## src/rtl/spike_mem_pkg.sv

```systemverilog
// Shared types and helpers for the ping-pong spike memory.
// SPIKE_MEM_POPCNT_EN adds the rd_popcnt output in the top.
package spike_mem_pkg;

    typedef enum logic [1:0] {
        ST_RUN   = 2'd0,
        ST_DRAIN = 2'd1,
        ST_CLEAR = 2'd2
    } state_t;

    localparam int RD_LAT_MIN = 1;
    localparam int RD_LAT_MAX = 2;

    function automatic int clog2(input int v);
        int r;
        r = 0;
        while ((1 << r) < v) r++;
        return r;
    endfunction

endpackage

```

## src/rtl/spike_mem_pingpong_bank.sv

```systemverilog
// One simple dual-port spike bank holding both pages.
// LAT=2 registers the read; LAT=1 reads combinationally.
module spike_bank
    import spike_mem_pkg::*;
#(
    parameter int WORD_W = 4,
    parameter int DEPTH  = 80,
    parameter int LAT    = 2,
    parameter int AW     = clog2(DEPTH)
) (
    input  logic              clk,
    input  logic              we,
    input  logic [AW-1:0]     waddr,
    input  logic [WORD_W-1:0] wdata,
    input  logic              re,
    input  logic [AW-1:0]     raddr,
    output logic [WORD_W-1:0] rdata
);

    logic [WORD_W-1:0] mem [DEPTH];

    always_ff @(posedge clk) begin
        if (we) mem[waddr] <= wdata;
    end

    if (LAT >= 2) begin : g_sync
        always_ff @(posedge clk) begin
            if (re) rdata <= mem[raddr];
        end
    end else begin : g_async
        assign rdata = re ? mem[raddr] : '0;
    end

endmodule

```

## src/rtl/spike_mem_pingpong.sv

```systemverilog
// Banked double-buffered spike memory with swap/auto-clear.
// Optional SPIKE_MEM_POPCNT_EN adds a registered rd_popcnt.
module spike_mem_pingpong
    import spike_mem_pkg::*;
#(
    parameter int WORD_W     = 4,
    parameter int NUM_BANKS  = 4,
    parameter int BANK_DEPTH = 40,
    parameter int RD_LATENCY = 2,
    parameter int ADDR_W     = clog2(NUM_BANKS * BANK_DEPTH),
    parameter int BSEL_W     = clog2(NUM_BANKS)
`ifdef SPIKE_MEM_POPCNT_EN
    , parameter int PC_W     = clog2(NUM_BANKS * WORD_W + 1)
`endif
) (
    input  logic                        clk,
    input  logic                        rst_n,
    input  logic                        wr_en,
    input  logic [ADDR_W-1:0]           wr_addr,
    input  logic [WORD_W-1:0]           wr_data,
    output logic                        wr_ready,
    input  logic                        rd_en,
    input  logic [ADDR_W-1:0]           rd_addr,
    output logic                        rd_ready,
    output logic                        rd_valid,
    output logic [WORD_W-1:0]           rd_data,
    output logic [NUM_BANKS*WORD_W-1:0] rd_data_wide,
    input  logic                        swap_req,
    output logic                        swap_done,
    output logic                        page_sel,
    output logic                        busy,
`ifdef SPIKE_MEM_POPCNT_EN
    output logic [PC_W-1:0]             rd_popcnt,
`endif
    output logic                        err_oob
);

    localparam int LAT   = (RD_LATENCY < RD_LAT_MIN) ? RD_LAT_MIN :
                           (RD_LATENCY > RD_LAT_MAX) ? RD_LAT_MAX :
                           RD_LATENCY;
    localparam int PD    = (LAT > 1) ? LAT - 1 : 1;
    localparam int ROW_W = ADDR_W - BSEL_W;
    localparam int PA_W  = clog2(2 * BANK_DEPTH);
    localparam int CNT_W = clog2(LAT + 1);
    localparam int WW    = NUM_BANKS * WORD_W;
    localparam logic [ADDR_W:0] LIMIT =
        (ADDR_W + 1)'(NUM_BANKS * BANK_DEPTH);
    localparam logic [ROW_W-1:0] LAST_ROW = ROW_W'(BANK_DEPTH - 1);

    state_t            state;
    logic              first_clr;
    logic [ROW_W-1:0]  clr_row;
    logic [CNT_W-1:0]  inflight;

    logic [BSEL_W-1:0] wr_bank, rd_bank;
    logic [ROW_W-1:0]  wr_row, rd_row;
    logic              wr_oob, rd_oob, wr_acc, rd_acc;

    // Pages sit back to back in each bank: page 1 starts at BANK_DEPTH.
    function automatic logic [PA_W-1:0] phys(
        input logic pg, input logic [ROW_W-1:0] row);
        return PA_W'(row) + (pg ? PA_W'(BANK_DEPTH) : PA_W'(0));
    endfunction

    assign wr_bank  = wr_addr[BSEL_W-1:0];
    assign wr_row   = wr_addr[ADDR_W-1:BSEL_W];
    assign rd_bank  = rd_addr[BSEL_W-1:0];
    assign rd_row   = rd_addr[ADDR_W-1:BSEL_W];
    assign wr_oob   = {1'b0, wr_addr} >= LIMIT;
    assign rd_oob   = {1'b0, rd_addr} >= LIMIT;

    assign wr_ready = (state == ST_RUN);
    assign rd_ready = (state != ST_DRAIN);
    assign busy     = (state != ST_RUN);
    assign wr_acc   = wr_en & wr_ready & ~wr_oob;
    assign rd_acc   = rd_en & rd_ready;

    logic [WORD_W-1:0] bank_q [NUM_BANKS];

    for (genvar b = 0; b < NUM_BANKS; b++) begin : g_bank
        logic              we;
        logic [PA_W-1:0]   wa;
        logic [WORD_W-1:0] wd;

        always_comb begin
            if (state == ST_CLEAR) begin
                we = 1'b1;
                wa = phys(~page_sel, clr_row);
                wd = '0;
            end else begin
                we = wr_acc && (wr_bank == BSEL_W'(b));
                wa = phys(~page_sel, wr_row);
                wd = wr_data;
            end
        end

        spike_bank #(
            .WORD_W(WORD_W),
            .DEPTH (2 * BANK_DEPTH),
            .LAT   (LAT),
            .AW    (PA_W)
        ) u_bank (
            .clk  (clk),
            .we   (we),
            .waddr(wa),
            .wdata(wd),
            .re   (rd_acc & ~rd_oob),
            .raddr(phys(page_sel, rd_row)),
            .rdata(bank_q[b])
        );
    end

    always_ff @(posedge clk or negedge rst_n) begin
        if (!rst_n) begin
            state     <= ST_CLEAR;
            page_sel  <= 1'b0;
            clr_row   <= '0;
            swap_done <= 1'b0;
            first_clr <= 1'b1;
        end else begin
            swap_done <= 1'b0;
            unique case (state)
                ST_RUN: begin
                    if (swap_req) begin
                        if (inflight == '0 && !rd_en) begin
                            page_sel <= ~page_sel;
                            clr_row  <= '0;
                            state    <= ST_CLEAR;
                        end else begin
                            state <= ST_DRAIN;
                        end
                    end
                end
                ST_DRAIN: begin
                    if (inflight == '0) begin
                        page_sel <= ~page_sel;
                        clr_row  <= '0;
                        state    <= ST_CLEAR;
                    end
                end
                ST_CLEAR: begin
                    if (clr_row == LAST_ROW) begin
                        swap_done <= ~first_clr;
                        first_clr <= 1'b0;
                        state     <= ST_RUN;
                    end else begin
                        clr_row <= clr_row + 1'b1;
                    end
                end
                default: state <= ST_RUN;
            endcase
        end
    end

    logic [LAT-1:0]             vq, vs;
    logic [PD-1:0][BSEL_W-1:0]  bq;
    logic [LAT-1:0][BSEL_W-1:0] bs;
    logic [PD-1:0]              oq;
    logic [LAT-1:0]             os;

    // Stage 0 is the accept cycle; stage LAT-1 feeds the output register.
    always_comb begin
        vs    = '0;
        bs    = '0;
        os    = '0;
        vs[0] = rd_acc;
        bs[0] = rd_bank;
        os[0] = rd_oob;
        for (int i = 1; i < LAT; i++) begin
            vs[i] = vq[i-1];
            bs[i] = bq[i-1];
            os[i] = oq[i-1];
        end
    end

    assign rd_valid = vq[LAT-1];

    logic [WW-1:0]     pre_wide;
    logic [WORD_W-1:0] pre_narrow;

    always_comb begin
        pre_wide   = '0;
        pre_narrow = '0;
        if (!os[LAT-1]) begin
            for (int b = 0; b < NUM_BANKS; b++)
                pre_wide[(NUM_BANKS-1-b)*WORD_W +: WORD_W] = bank_q[b];
            pre_narrow = bank_q[bs[LAT-1]];
        end
    end

`ifdef SPIKE_MEM_POPCNT_EN
    function automatic logic [PC_W-1:0] ones(input logic [WW-1:0] v);
        logic [PC_W-1:0] c;
        c = '0;
        for (int i = 0; i < WW; i++) c = c + PC_W'(v[i]);
        return c;
    endfunction
`endif

    always_ff @(posedge clk or negedge rst_n) begin
        if (!rst_n) begin
            vq           <= '0;
            bq           <= '0;
            oq           <= '0;
            inflight     <= '0;
            err_oob      <= 1'b0;
            rd_data      <= '0;
            rd_data_wide <= '0;
`ifdef SPIKE_MEM_POPCNT_EN
            rd_popcnt    <= '0;
`endif
        end else begin
            vq       <= vs;
            bq       <= bs[PD-1:0];
            oq       <= os[PD-1:0];
            inflight <= inflight + CNT_W'(rd_acc) - CNT_W'(rd_valid);
            if ((wr_en & wr_ready & wr_oob) | (rd_acc & rd_oob))
                err_oob <= 1'b1;
            if (vs[LAT-1]) begin
                rd_data      <= pre_narrow;
                rd_data_wide <= pre_wide;
`ifdef SPIKE_MEM_POPCNT_EN
                rd_popcnt    <= ones(pre_wide);
`endif
            end
        end
    end

endmodule

```

## config.mk

```make
export PLATFORM = asap7
export DESIGN_NAME = spike_mem_pingpong
export DESIGN_NICKNAME = d
export VERILOG_FILES = /design/src/rtl/spike_mem_pkg.sv /design/src/rtl/spike_mem_pingpong_bank.sv /design/src/rtl/spike_mem_pingpong.sv
export SDC_FILE = /design/constraint.sdc
export NUM_CORES = 1
export LEC_CHECK = 0
export BUFFER_PORTS_ARGS = -buffer_cell BUFx4_ASAP7_75t_R
export CORE_ASPECT_RATIO = 1.75
export CORE_MARGIN = 1.2
export CORE_UTILIZATION = 42
export CORNER = TC
export DETAILED_ROUTE_END_ITERATION = 16
export PLACE_DENSITY = 0.69
export SLEW_MARGIN = 20
export SYNTH_ARGS = -nofsm -noshare
export SYNTH_HDL_FRONTEND = slang
export SYNTH_SLANG_ARGS = --single-unit
```

## constraint.sdc

```tcl
# times in ps, capacitances in fF
create_clock -name clk -period 470 [get_ports clk]
set_input_delay 70.5 -clock clk [delete_from_list [all_inputs] [get_ports clk]]
set_output_delay 70.5 -clock clk [all_outputs]
set_load 1 [all_outputs]
```

==> run_results.csv <==
group,metric,value,unit
power,peakVddDrop,4.98,mV
logic_synthesis,netlist_top_cells_count,"DFFHQNx1 (1296), AO21x1 (1197), NOR2x1 (937), NAND2x1 (881), OA211x2 (487)",
floorplanning,die_area,2460,um2
worst_setup_path,required,556,ps
grt,grt_pass1_vias,56000,
power,clockPowerShare,29.2,%
logic_synthesis,synthTopCellsByArea,"DFFHQNx1 (41%), AO21x1 (11%), NOR2x1 (8.8%)",
worst_hold_path,hp-class,"in -> reg",
floorplanning,start_util,42.2,%
logic_synthesis,synth_top_cell_by_area,"DFFHQNx1",
placed_design,dpl_cell_area,936,um2
worst_setup_path,reg2reg_depth,8,
clock_tree,clock_latency,103,ps
worst_setup_path,r2r_end,"g_bank[0].u_bank.mem[41][3]",
logic_synthesis,synth-compound-area-share,23.8,%
logic_synthesis,synthFlopType,"DFFHQNx1",
cells_and_area,syn_to_final_growth,4.25,%
detailed_routing,wl_m4,1.58,mm
clock_tree,cts.htree.levels,2,
worst_setup_path,cp_cell_sequence,"BUFx10 > INVx3 > AND2x2 > BUFx6f > AO33x2 > OR4x1 > OA211x2 > AO32x1 > OA21x2",
sta,max_freq,2230,MHz
power,p_leak,935,nW
sta,relSlewSlack,38.0,%
logic_synthesis,avgSynthCellArea,0.129,um2
clock_tree,clock_path_buffers,3,
floorplanning,fp.dieH,64.7,um
sta,period_needed,448,ps
power,p_int,6.61,mW
detailed_routing,wl_m3,12.9,mm
worst_setup_path,crit_slowest_cell,"AO33x2",
worst_setup_path,crit_path_start_kind,"primary input",
logic_synthesis,synth.top_cell.area_share,40.5,%
detailed_routing,drc,0,
placed_design,post-place-cells,7599,
power,seqPwrFrac,45.1,%
sta,period_share,95.4,%
detailed_routing,vias,62600,
detailed_routing,drt_iter0_markers,1297,
cells_and_area,final_util,44.0,%
floorplanning,num_rows,230,
clock_tree,cts_resized,0,
grt,grt-ovfl-total,0,
power,power_density,9730,nW/um2
logic_synthesis,synthAdderAreaFrac,0,%
worst_setup_path,crit_type,"in -> reg",
power,p_sw_share,30.1,%
placed_design,hpwl,15.3,mm
sta,fin_ws,21.5,ps
logic_synthesis,async_reset_ff_share,2.92,%
logic_synthesis,synth-xor-area-share,0.206,%
logic_synthesis,syn_area,932,um2
clock_tree,holdBufCountCts,9,
worst_hold_path,min_to,"oq",
detailed_routing,routed_wl,22.6,mm
sta,hold_viol,0,
sta,fin_tns_setup,0,ps
run_status,outcome,"finished clean",
worst_hold_path,hp-start,"rd_addr[7]",
worst_setup_path,critPathMaxStageDelay,67,ps
logic_synthesis,yosys_warnings,1,
sta,setup_viol,0,
clock_tree,cts.clk_slew.worst_paths,20,ps
logic_synthesis,synth_comb_area_leader,"simple AND/OR/NAND/NOR gates",
worst_setup_path,endpoint_kind,"register",
worst_setup_path,reg2reg_slack,26,ps
clock_tree,clockRootBuffer,"BUFx16f",
floorplanning,pin_count,52,
detailed_routing,vias_per_cell,8.11,
worst_setup_path,arrival,534,ps
sta,hold_ws,15.8,ps
placed_design,io_buffers,51,
cells_and_area,n_antenna_cell,0,
grt,grt_usage,10.6,%
power,p_sw,2.84,mW
grt,grt_pass1_wl,32.9,mm
sta,worstMarginPinSlew,198,ps
logic_synthesis,ys_seq_area_share,42.1,%
clock_tree,cts_setup_buffers,0,
detailed_routing,top_layer,"M6",
worst_hold_path,whs_path_depth,2,
sta,rsz0062_at_grt,"no",
floorplanning,fp.coreArea,2210,um2
sta,slew_violations,0,
run,cap_violations,0,
logic_synthesis,yosysMostFrequentCell,"DFFHQNx1",
worst_setup_path,crit_fanout,49,
clock_tree,clock-sinks,1335,
clock_tree,cts_tree,"done",
cells_and_area,drive_above_1_share,23.9,%
clock_tree,numCtsBuffers,61,
cells_and_area,final_net_count,7120,
detailed_routing,firstDrtPassIters,4,
detailed_routing,wl_per_cell,2.93,um
floorplanning,die_width,38.0,um
detailed_routing,m2_length,7.44,mm
placed_design,dpl_worst_slack,-11.5,ps
detailed_routing,final_antenna_net_count,0,
worst_setup_path,r2r-start,"state[0]",
logic_synthesis,synthSimpleGateAreaFrac,27.0,%
cells_and_area,layout.cells.non_filler,7722,
power,comb_power_share,25.7,%
logic_synthesis,synthCells,7244,
logic_synthesis,netlist-cell-type-count,42,
power,fin_total_pwr,9.45,mW
logic_synthesis,yosys_register_bits,1335,
cells_and_area,fin_area,972,um2
sta,skew,14.8,ps
placed_design,place_congestion,0.587,
grt,grt_max_degree,76,
sequential cells by signal, indices dropped and copies added (netlist names), 2 cells and up:
register / count
g_bank.u_bank.mem: 1280
g_bank.u_bank.rdata: 16
rd_data_wide: 16
clr_row: 6
rd_data: 4
bq: 2
inflight: 2
state: 2
vq: 2
power groups by stage:
stage | combinational (mW) | clock (mW) | sequential [mW]
final | 2.43 | 2.76 | 4.26
after global routing | 2.52 | 2.85 | 4.28
after CTS | 2.42 | 2.77 | 4.27
after detailed placement | 2.41 | 0 | 4.39
after global placement | 2.40 | 0 | 4.39
after floorplan | 2.00 | 0 | 4.33
kinds of logic (layout without fill, tap and decap cells):
kind of cell           Yosys count  in the layout
other                            1             39
XOR/XNOR                        12             12
AO/OA/AOI/OAI                 2223           2223
AND/OR/NAND/NOR               2682           2682
buffers and inverters          991            855
flip-flops                    1335           1335
worst max-delay path, delay by kind of cell:
kind | cells | cell delay [ps]
buffers and inverters | 3 | 112
and+or+nand+nor | 2 | 88
AOI/OAI and AO/OA | 4 | 162
metal layers:
layer | GRT usage (%) | vias to the layer above
M4 | 1.08 | 279
M3 | 25.9 | 3042
M6 | 0 | 0
M2 | 21.4 | 35400
M7 | 0 | -
M1 | - | 23900
M5 | 2.29 | 4
worst max-delay path by stage:
stage | start | end | slack, ps | cells after the start
floorplan | state[1] | g_bank[0].u_bank.mem[9][0] | 123 | 11
global placement | rd_addr[4] | g_bank[0].u_bank.rdata[1] | -16 | 9
detailed placement | rd_addr[4] | g_bank[0].u_bank.rdata[1] | -11 | 9
CTS | state[0] | g_bank[0].u_bank.mem[41][3] | 36 | 8
global route | state[0] | g_bank[1].u_bank.mem[13][2] | 21 | 8
finish | rd_addr[3] | g_bank[0].u_bank.rdata[1] | 22 | 9
cells in the final DEF, fill, tap and decap left out, types with 22 or more instances in the layout:
cell	count
OA21x2	318
OA211x2	487
OR2x2	27
AO22x1	26
BUFx3	117
AO21x1	1197
INVx1	484
DFFASRHQNx1	39
OR3x1	158
BUFx10	29
AO21x2	29
AO32x1	40
AND3x1	151
BUFx6f	56
AND4x2	22
AND4x1	25
AOI21x1	27
NOR2x1	937
DFFHQNx1	1296
OR4x1	51
BUFx4	49
AND2x4	205
BUFx24	63
NAND2x2	54
AND2x2	160
OAI21x1	53
NAND2x1	881
TIEHIx1	39
layout make-up:
cell class,instances,area (um2)
fill,10300,1230
multi-input combinational,4917,475
sequential,1335,393
clock buffer,97,33.1
timing repair buffer,252,28.4
inverter,489,21.7
tap,576,16.8
clock inverter,17,2.00
tie,39,1.71
Power figures use the tool's default switching activity.
